===== src/rtl/score_scan_ctrl.sv =====
// rtl/score_scan_ctrl.sv - score-to-BCD converter and 4-digit multiplexed display scanner
// Double-dabble conversion into a shadow accumulator, committed to the display register only when complete.
module score_scan_ctrl #(
  parameter int unsigned SCAN_DIV = 50000
) (
  input  logic        clk,
  input  logic        rst_n,
  input  logic [13:0] score_in,
  input  logic        score_valid,
  output logic        score_ready,
  input  logic        blank_lz,
  output logic        busy,
  output logic [3:0]  digit_num,
  output logic [3:0]  digit_sel
);

  typedef enum logic [1:0] {
    IDLE = 2'd0,
    CONV = 2'd1,
    DONE = 2'd2
  } state_e;

  localparam logic [19:0] DIV_MAX    = 20'(SCAN_DIV - 1);
  localparam logic [13:0] SCORE_MAX  = 14'd9999;
  localparam logic [3:0]  LAST_SHIFT = 4'd13;

  state_e      state_q, state_d;
  logic [13:0] bin_q, bin_d;
  logic [15:0] bcd_q, bcd_d;
  logic [3:0]  cnt_q, cnt_d;
  logic [15:0] disp_q, disp_d;
  logic [19:0] div_q, div_d;
  logic [1:0]  idx_q, idx_d;

  logic [15:0] bcd_adj;
  logic        div_wrap;
  logic [3:0]  zero_from;
  logic        blank_now;

  function automatic logic [15:0] dd_adjust(input logic [15:0] b);
    logic [15:0] r;
    r = b;
    for (int i = 0; i < 4; i++) begin
      if (b[4*i +: 4] >= 4'd5) r[4*i +: 4] = b[4*i +: 4] + 4'd3;
    end
    return r;
  endfunction

  always_ff @(posedge clk or negedge rst_n) begin
    if (!rst_n) begin
      state_q <= IDLE;
    end else begin
      state_q <= state_d;
    end
  end

  always_comb begin
    state_d = state_q;
    case (state_q)
      IDLE:    if (score_valid) state_d = CONV;
      CONV:    if (cnt_q == LAST_SHIFT) state_d = DONE;
      DONE:    state_d = IDLE;
      default: state_d = IDLE;
    endcase
  end

  always_comb begin
    score_ready = 1'b0;
    busy        = 1'b0;
    case (state_q)
      IDLE:    score_ready = 1'b1;
      CONV:    busy        = 1'b1;
      DONE:    busy        = 1'b1;
      default: score_ready = 1'b0;
    endcase
  end

  assign bcd_adj = dd_adjust(bcd_q);

  always_comb begin
    bin_d  = bin_q;
    bcd_d  = bcd_q;
    cnt_d  = cnt_q;
    disp_d = disp_q;
    case (state_q)
      IDLE: begin
        if (score_valid) begin
          bin_d = (score_in > SCORE_MAX) ? SCORE_MAX : score_in;
          bcd_d = 16'd0;
          cnt_d = 4'd0;
        end
      end
      CONV: begin
        bcd_d = {bcd_adj[14:0], bin_q[13]};
        bin_d = {bin_q[12:0], 1'b0};
        cnt_d = cnt_q + 4'd1;
      end
      DONE:    disp_d = bcd_q;
      default: disp_d = disp_q;
    endcase
  end

  // Scan phase runs independently of the converter so display updates never disturb it.
  assign div_wrap = (div_q == DIV_MAX);

  always_comb begin
    div_d = div_wrap ? 20'd0 : div_q + 20'd1;
    idx_d = div_wrap ? idx_q + 2'd1 : idx_q;
  end

  always_ff @(posedge clk or negedge rst_n) begin
    if (!rst_n) begin
      bin_q  <= 14'd0;
      bcd_q  <= 16'd0;
      cnt_q  <= 4'd0;
      disp_q <= 16'd0;
      div_q  <= 20'd0;
      idx_q  <= 2'd0;
    end else begin
      bin_q  <= bin_d;
      bcd_q  <= bcd_d;
      cnt_q  <= cnt_d;
      disp_q <= disp_d;
      div_q  <= div_d;
      idx_q  <= idx_d;
    end
  end

  // zero_from[i]: nibbles i..3 of the display are all zero.
  always_comb begin
    zero_from[3] = (disp_q[15:12] == 4'd0);
    zero_from[2] = zero_from[3] && (disp_q[11:8] == 4'd0);
    zero_from[1] = zero_from[2] && (disp_q[7:4] == 4'd0);
    zero_from[0] = zero_from[1] && (disp_q[3:0] == 4'd0);
  end

  always_comb begin
    blank_now = blank_lz && (idx_q != 2'd0) && zero_from[idx_q];
    digit_num = disp_q[4*idx_q +: 4];
    digit_sel = blank_now ? 4'b1111 : ~(4'b0001 << idx_q);
  end

endmodule


===== config.mk =====
export PLATFORM = asap7
export DESIGN_NAME = score_scan_ctrl
export DESIGN_NICKNAME = d
export VERILOG_FILES = /design/src/rtl/score_scan_ctrl.sv
export SDC_FILE = /design/constraint.sdc
export NUM_CORES = 1
export LEC_CHECK = 0
export BUFFER_PORTS_ARGS = -buffer_cell BUFx2_ASAP7_75t_R
export CAP_MARGIN = 5
export CORE_ASPECT_RATIO = 1.4
export CORE_MARGIN = 1
export CORE_UTILIZATION = 41
export CORNER = BC
export DETAILED_ROUTE_END_ITERATION = 12
export GPL_TIMING_DRIVEN = 0
export PLACE_DENSITY = 0.64
export SYNTH_ARGS = -nofsm -noshare
export SYNTH_HDL_FRONTEND = slang
export SYNTH_SLANG_ARGS = --single-unit

===== constraint.sdc =====
# times in ps, capacitances in fF
create_clock -name clk -period 410 [get_ports clk]
set_input_delay 82 -clock clk [delete_from_list [all_inputs] [get_ports clk]]
set_output_delay 82 -clock clk [all_outputs]
set_load 1 [all_outputs]

; ---- After elaboration in Yosys (flattened, before gate mapping)
; Cells that the tools add are included.
[totals]
elab_cells = 64
register_bits = 74
[classes]
n_reduce_logical = 15
n_bitwise = 1
n_lt_le_gt_ge = 6
shift = 2
mux = 20
n_eq_ne = 6
n_addsub = 7
[op_table]
columns = cell, n
row1 = case mux 16 bit (2 select lines), 1
row2 = two-way mux 14 bit, 2
row3 = case mux 14 bit (2 select lines), 1
row4 = adder 20 x 1 -> 20 bit (second input constant), 1
row5 = equality test 20 x 16 -> 1 bit (second input constant), 1
row6 = two-way mux 20 bit, 1
row7 = two-way mux 4 bit, 5
row8 = greater-or-equal comparator 4 x 3 -> 1 bit (second input constant), 4
row9 = zero test 4 bit, 4
row10 = two-way mux 16 bit, 1
row11 = variable part select 16 x 5 -> 4 bit, 1
row12 = > comparator 14 bit (second input constant), 1
row13 = adder 4 x 2 -> 4 bit (second input constant), 3
row14 = case mux 4 bit (2 select lines), 1
row15 = logical AND 1 bit, 5
row16 = adder 4 x 1 -> 4 bit (second input constant), 1
row17 = equality test 4 bit (second input constant), 1
row18 = two-way mux 2 bit, 2
row19 = != test 2 bit (second input constant), 2
row20 = inverter 4 bit, 1
row21 = case mux 2 bit (2 select lines), 1
row22 = AND reduction 2 bit, 2
row23 = nonzero test 2 bit, 2
row24 = << shifter 1 x 2 -> 4 bit (first input constant), 1
row25 = 10 further kinds, 12

; ---- Depth between registers and ports, before layout
; Gate-level depths: netlist (run 1).
[depth]
word_depth = 8
depth_mapped = 6
depth_no_buf = 4

; ---- Least setup slack after synthesis (run 1)
; No wires, ideal clock.
[synth_timing]
path_kind = input to output
start = in blank_lz
end = out digit_sel[1]
path_stages = 4
required_ps = 328.0
path_slack_ps = 140.2
arrival_time_ps = 187.8
cell_sequence = AND5x1 > AND5x1 > AND5x1 > OR3x1
[synth_via]
elab_chain_len = 3
[synth_lines]
columns = element, line_no
row1 = start: declaration, 11  ; input logic blank_lz,
row2 = logical AND 1 bit (2 in series), 138  ; blank_now = blank_lz && (idx_q != 2'd0) && zero_from[idx_q];
row3 = two-way mux 4 bit, 140  ; digit_sel = blank_now ? 4'b1111 : ~(4'b0001 << idx_q);
row4 = end: declaration, 14  ; output logic [3:0] digit_sel
; No other way between the ends.

; ---- Final worst setup path (run 1)
[layout_timing]
start = reg state_q[0]
end = out busy
[layout_via]
elab_chain_len = 3
[layout_lines]
columns = element, line_no
row1 = start: declaration, 27  ; state_e state_q, state_d;
row2 = start signal: assignment, 53  ; state_q <= state_d;
row3 = equality test 2 bit or equality test 2 x 1 -> 1 bit (tied branches), 70  ; case (state_q)
row4 = OR reduction 2 bit (no source line) *, --
row5 = two-way mux 1 bit *, 70
row6 = end: declaration, 12  ; output logic busy,
; Every way passes the cells marked *; elsewhere a longest branch is shown, timed or not.

==> summary by stage, run 1 <==
Floorplan
The initialized floorplan defines 51 standard-cell rows. The die footprint is 192 µm². Measured along the y axis, the die boundary spans 16.0 µm.

The number of ports placed on the die boundary is 28. The starting utilization of the core area is 41.9%. The placeable core region is 137 µm². The die is 12.0 µm wide.

Logic synthesis
The register area share after synthesis is 48.9%. A synthesized cell averages 0.149 µm². The synthesized netlist contains 30 unique library cells.

The share of synthesized area in the top cell type comes to 48.9%. The flop and latch count out of synthesis is 74. In this run the cell area of the synthesized design comes to 57.4 µm². The yosys synthesis warning count is 1. By area the synthesized netlist is led by DFFASRHQNx1 (49%), AO21x1 (4.3%), OR3x1 (3.8%).

The cell count after synthesis is 384. The most area-hungry cell type in the Yosys netlist is DFFASRHQNx1.

Timing
Setup violations remaining at the end of the flow were counted as 0. In the final timing run, aggregate negative setup slack is 0 ps. The shortest clock period the worst path allows after layout is 298 ps.

Static timing analysis puts the maximum clock frequency at 3360 MHz. At the pin with the least slew margin, the transition time is 266 ps. The final critical path takes up 72.7% of the cycle. Setup repair after global routing left no endpoint under its margin. The largest clock skew in the final design is 3.14 ps. The number of hold violations in the final report is 0. Headroom to the max-slew limit came out at 17.0%.

The worst path meets setup with 112 ps of slack. The number of pins exceeding their max-slew limit in the final report is 0.

Detailed routing
The vias per cell is 6.43. The length of the first detailed-routing pass in iterations is 4. The total wire length is 1050 µm. The first routing iteration left 146 violations. After detailed routing, the average wire length per cell comes to 1.75 µm. The detail route stage leaves a number of antenna-violating nets equal to 0.

The number of remaining DRC errors is 0. The number of vias after detailed routing is 3869.

Power and ir drop
The power density over the cells is 16300 nW/µm². After layout, the design draws a total of 1.10 mW. IR analysis of the VDD net gives a maximum drop of 3.30 mV. In this run the static leakage power is 31.4 nW.

Status
The flow ran to the end, and the final reports show no timing, DRC or antenna violations.

Clock network
Hold repair after CTS inserted 0 buffers. The tree built by TritonCTS fans out to 74 sinks. The H-tree depth reported by CTS is 3. The clock latency of the later-clocked register in the worst-skew pair is 48 ps. The TritonCTS clock tree is done. The clock passes through at most 2 buffers. The setup fix buffers added after clock tree synthesis is 0. In this run, CTS created clock tree buffers numbering 9. The master cell of the clock root buffer is BUFx4. Clock-pin slew was measured on the worst setup and hold paths at 18 ps. The quantity of gates resized following cts is 0.

Final layout
The area of all placed cells without fillers is 67.6 µm². The proportion of layout cells with a drive suffix above 1 is 26.4%. The net count reported at finish is 513.

Compared with the post-synthesis result, the final layout area differs by 17.9%. The repair_antennas step left the layout with diodes totalling 0. The filler cell count is 729.

Global routing
The total congestion overflow is 0. The first global-routing pass estimated 1720 µm of wire. Entering global routing, the biggest net connects 75 pins.

The via count of the first global-routing pass is 3648. Global routing consumed, over all layers together, 6.76% of the routing resources.

Critical path
The most prevalent standard cell on the critical path is BUFx2. The required time of the critical path is 328 ps. Among all stages on the critical path, the largest delay is contributed by DFFASRHQNx1. In this run the worst path has a maximum fanout of 10. The start point of the critical path is state_q[0]$_DFFE_PN0P_. The worst path arrival time is 216 ps. The signal on the critical path passes through BUFx2, INVx1, NAND2x1, BUFx2, NAND2x1, BUFx2. The reg-to-reg startpoint is div_q[0]$_DFF_PN0_.

The classification of the worst setup path is reg2out. The element type at the critical path end is an output pin. The worst setup path is launched from a flop. The delay of the slowest cell on the worst path is 40 ps.

Hold path
The class of the tightest hold or removal check is reg2reg. In this run the most critical hold path is launched from bin_q[11]$_DFFE_PN0P_.

Placed design
Prior to clock tree synthesis, the placed netlist has a worst setup slack of 113 ps. The congestion estimate from routability-driven global placement came to 0.512. Summed over all nets, the half-perimeter wirelength after detailed placement is 781 µm. Port buffering added 27 buffers. Once placement finished, the instance area stood at 65.5 µm².

Job
The max-cap check violation count is 0.
-- metal layers --
layer	vias up	GRT usage [%]	routed length, µm
M1	1486	-	-
M2	2216	14.6	392
M3	150	14.4	578
M4	17	1.88	63
M5	0	1.94	18
M6	0	0	0
M7	-	0	0
-- cell type report --
| class | instances | area [µm²] | area share (%) |
|---|---|---|---|
| inverters | 42 | 1.84 | 2.72 |
| clock buffers | 14 | 1.97 | 2.91 |
| tie cells | 74 | 3.24 | 4.79 |
| flip-flops and latches | 74 | 28.1 | 41.5 |
| multi-input cells | 241 | 25.4 | 37.6 |
| repair buffers | 27 | 1.97 | 2.91 |
| plain buffers | 26 | 1.98 | 2.93 |
| well taps | 102 | 2.97 | 4.40 |
| clock inverters | 2 | 0.160 | 0.237 |
-- path summary, 6_finish.rpt --
kind / slack (ps) / cells past startpoint / to
min reg2reg: 40 / 1 / bin_q[11]$_DFFE_PN0P_
max: 112 / 6 / busy
max in group asynchronous: 269 / 1 / bcd_q[0]$_DFFE_PN0P_
min: 40 / 1 / bin_q[11]$_DFFE_PN0P_
max reg2reg: 183 / 6 / div_q[19]$_DFF_PN0_
min in group asynchronous: 77 / 1 / div_q[12]$_DFF_PN0_
-- cells in the mapped netlist --
library cell,number
OR2x2,4
AND3x1,19
OAI22x1,7
AND5x1,5
OA21x2,20
XNOR2x2,8
OR3x1,25
INVx1,42
NAND2x1,23
AO32x1,6
AND2x2,7
DFFASRHQNx1,74
OA211x2,13
TIEHIx1,1
BUFx6f,1
AO21x1,28
OAI21x1,10
AOI21x1,16
AOI22x1,1
AND4x1,9
OR4x1,8
NOR3x1,1
OR5x1,2
OA31x2,1
AO22x1,2
BUFx3,1
BUFx2,24
XOR2x2,10
AO221x1,4
NOR2x1,12
-- worst max-delay path, delay by kind of cell, from the launching register on --
family,cells,cell delay [ps]
buffers and inverters,4,98
flip-flops,1,40
AND/OR/NAND/NOR,2,28
-- metrics by stage --
| step | hold WS, ps | utilization [%] | instances |
|---|---|---|---|
| after global routing | 42.0 | 49.4 | 602 |
| final | 40.2 | 49.4 | 602 |
| after global placement | 39.7 | 47.9 | 586 |
| after floorplan | 38.0 | - | 457 |
| after detailed placement | 40.8 | 47.9 | 586 |
| after CTS | 41.0 | 49.4 | 602 |
-- layout by cell type (no fill, tap or decap), types with 2 or more instances in the layout --
cell type    netlist  final
DFFASRHQNx1       74     74
AOI21x1           16     16
OR4x1              8      8
OAI22x1            7      7
NOR2x1            12     12
AO21x1            28     28
OAI21x1           10     10
BUFx8              0      2
OR5x1              2      2
BUFx4              0      9
AO221x1            4      4
AND5x1             5      5
XNOR2x2            8      8
AND3x1            19     19
OA21x2            20     20
AND2x2             7      7
AO22x1             2      2
AO32x1             6      6
AND4x1             9      9
BUFx2             24     51
OR2x2              4      4
OR3x1             25     25
NAND2x1           23     23
INVx1             42     42
BUFx12             0      3
TIEHIx1            1     74
XOR2x2            10     10
OA211x2           13     13
-- power by group --
group,internal (mW),switching [mW],leakage [nW],total [mW]
logic,0.243,0.220,21.6,0.463
clock network,0.126,0.0966,1.79,0.222
registers,0.343,0.0718,8.04,0.415
total,0.713,0.388,31.4,1.10
-- registers in the layout, indices dropped and copies added, names as in the netlist --
signal   flops
disp_q      16
state_q      2
bcd_q       16
div_q       20
cnt_q        4
idx_q        2
bin_q       14
-- cell families after synthesis --
family | after synthesis | share of synthesized area, %
xor+xnor | 18 | 5.03
simple gates | 115 | 18.5
compound gates | 108 | 20.9
flops | 74 | 48.9
buf+inv | 68 | 6.66
other cells | 1 | 0.0763
No activity file was read; power rests on OpenSTA's default activity.
==> run 2, diff against run 1 <==
==> constraint.sdc (replaced) <==
# times in ps, capacitances in fF
create_clock -name clk -period 280 [get_ports clk]
set_input_delay 56 -clock clk [delete_from_list [all_inputs] [get_ports clk]]
set_output_delay 56 -clock clk [all_outputs]
set_load 1 [all_outputs]
==> run 2 against run 1 <==
  * Setup slack got worse by 100 ps
  * Cell area barely moved
  * Clock skew did not move
  * Non-clock buffer count did not move
  * Global-route usage did not move
  * Wire length did not move
  * Hold slack got worse by 19 ps
==> summary by stage, run 2 (synthesized netlist as in run 1, its figures left out) <==
Detailed routing
The vias per cell is 6.43. The number of remaining DRC errors is 0. The length of the first detailed-routing pass in iterations is 4. For this block, the via count after detailed routing is 3869. Summed over all layers, the routed wires come to 1050 µm. Dividing the detail-routed wire length by the instance count gives 1.75 µm.

The first routing iteration left 146 violations. The antenna violation net count after detailed routing is 0.

Power and ir drop
The total power after layout is 1.61 mW. The analysis attributes to net switching a power of 0.568 mW. Net switching is 35.2% of the power. The power density over the cells is 23800 nW/µm². The leakage power is 31.5 nW. Combinational logic is responsible for 42.1% of the overall power. The proportion of power drawn by flip-flops and latches is 37.7%. The share of total power in the clock network is 20.2%. The internal power of the cells totals 1.04 mW.

IR analysis of the VDD net gives a maximum drop of 4.83 mV.

Global routing
The largest net degree at the start of global routing is 75. The total routing resource utilization after global routing is 6.76%. Summed over all layers, the global routing overflow is 0. The via count of the first global-routing pass was 3648. The first-pass GRT wire length is 1720 µm.

Final layout
The filler cell count is 728. The area taken by multi-input logic gates is 25.4 µm². The register with the most flip-flops is div_q. After routing the design area is 67.6 µm². Of the cells placed in the final design, the portion with a size suffix greater than 1 is 26.4%.

Relative to the synthesized area, the layout overhead comes to 17.9%. 0 antenna diodes ended up in the layout. In the layout the commonest cells are DFFASRHQNx1 (74), TIEHIx1 (74), BUFx2 (50). In the final layout, the registers with the most flip-flops are div_q x20, bcd_q x16, disp_q x16. The net count reported at finish is 513. The number of flip-flops under the largest register name is 20.

Registers take 28.1 µm².

Timing
For the pin with the worst max-slew slack, the measured transition is 266 ps. After layout, the worst path uses 97.1% of the clock period. On the final layout, the worst clock skew is 3.14 ps. Setup repair after global routing left no endpoint under its margin.

In this run the tightest slew margin relative to its limit is 17.0%. The number of hold violations in the final report is 0. Counting I/O delays and the setup requirement, the final critical path takes 272 ps. The post-route setup TNS is 0 ps.

Setup violations remaining at the end of the flow were counted as 0. The number of pins exceeding their max-slew limit in the final report is 0. The achievable frequency is 3680 MHz.

Floorplan
The floorplan step set the die height to 16.0 µm. The floorplan step set the die width to 12.0 µm. Row generation in the floorplan step produced 51 rows. The die footprint is 192 µm².

The number of ports placed on the die boundary is 28. The placeable core region is 137 µm². The initial utilization of the core area, before any placement, comes to 41.9%.

Critical path
The classification of the worst setup path is reg2out. The element type at the critical path end is an output pin. In this run the worst path has a maximum fanout of 10.

The start point of the critical path is state_q[0]$_DFFE_PN0P_. The slack of the worst reg-to-reg path is 53 ps. Data arrives at the worst endpoint at 216 ps. The startpoint identified for the worst register-to-register timing path is div_q[0]$_DFF_PN0_. The required time of the critical path is 224 ps. STA classifies the critical path startpoint as a flop.

Placed design
The global placement routability congestion is 0.512. Buffers placed on the I/O ports in this run total 27. The wire-length estimate of the detail-placed layout is 781 µm. The standard cell area after detailed placement is 65.5 µm².

Clock network
CTS placed an instance of BUFx4 at the clock tree root. After clock tree synthesis, the clock-pin slew on the worst setup and hold paths is 18 ps. The clock latency of the later-clocked register in the worst-skew pair is 48 ps. The number of buffers between clock root and the deepest sink is 2. The setup fix buffers added after clock tree synthesis is 0.

The clock tree synthesis step divided the H-tree into 3 levels. CTS saw 74 sinks. TritonCTS built the clock tree. The clock buffer count from CTS is 9.

Hold path
The worst min-delay path startpoint is score_in[2]. The class of the tightest hold or removal check is in2reg.

Status
The run finished with clean final reports.

Job
The max-cap check violation count is 0.
## run 2: per-layer routing
metal,vias to the layer above,routed length [µm],GRT usage [%]
M1,1486,-,-
M2,2216,392,14.6
M3,150,578,14.4
M4,17,63,1.88
M5,0,18,1.94
M6,0,0,0
M7,-,0,0
## run 2: worst paths after layout
path | endpoint | cells past startpoint
setup / recovery | busy | 6
hold / removal | bin_q[2]$_DFFE_PN0P_ | 2
max in group asynchronous | bcd_q[0]$_DFFE_PN0P_ | 1
setup reg to reg | div_q[19]$_DFF_PN0_ | 6
min in group asynchronous | div_q[12]$_DFF_PN0_ | 1
hold reg to reg | bin_q[11]$_DFFE_PN0P_ | 1
## run 2: power groups by stage
stage	clock [mW]	combinational, mW	sequential, mW
2_1_floorplan	0	0.596	0.604
3_3_place_gp	0	0.671	0.615
3_5_place_dp	0	0.679	0.618
4_1_cts	0.329	0.680	0.609
5_1_grt	0.340	0.712	0.617
6_report	0.326	0.678	0.608
## run 2: what timing repair did
| item | in CTS | in global routing |
|---|---|---|
| resized for setup | 0 | 1 |
| hold buffers | 0 | 0 |
| endpoints found under the setup margin | 0 | 1 |
## run 2: area by class of cell
type                    instances  area share, %
tie cells                      74           4.79
plain buffers                  26           2.95
flip-flops and latches         74           41.5
multi-input cells             241           37.6
repair buffers                 27           2.91
inverters                      42           2.72
clock buffers                  14           2.91
well taps                     102           4.40
clock inverters                 2          0.237
## run 2: critical path: stages (launching register included)
cell and delay (ps):
DFFASRHQNx1 40, BUFx2 25, INVx1 26, NAND2x1 14, BUFx2 32, NAND2x1 13
BUFx2 15
## run 2: metrics by stage
step / setup WS (ps) / cells / util, % / hold WS (ps)
6_report: 8.26 / 602 / 49.4 / 20.9
5_1_grt: 0.584 / 602 / 49.4 / 18.3
4_1_cts: 6.48 / 602 / 49.4 / 20.1
3_5_place_dp: 34.7 / 586 / 47.9 / 40.8
3_3_place_gp: 33.8 / 586 / 47.9 / 39.7
2_1_floorplan: 62.2 / 457 / - / 38.0
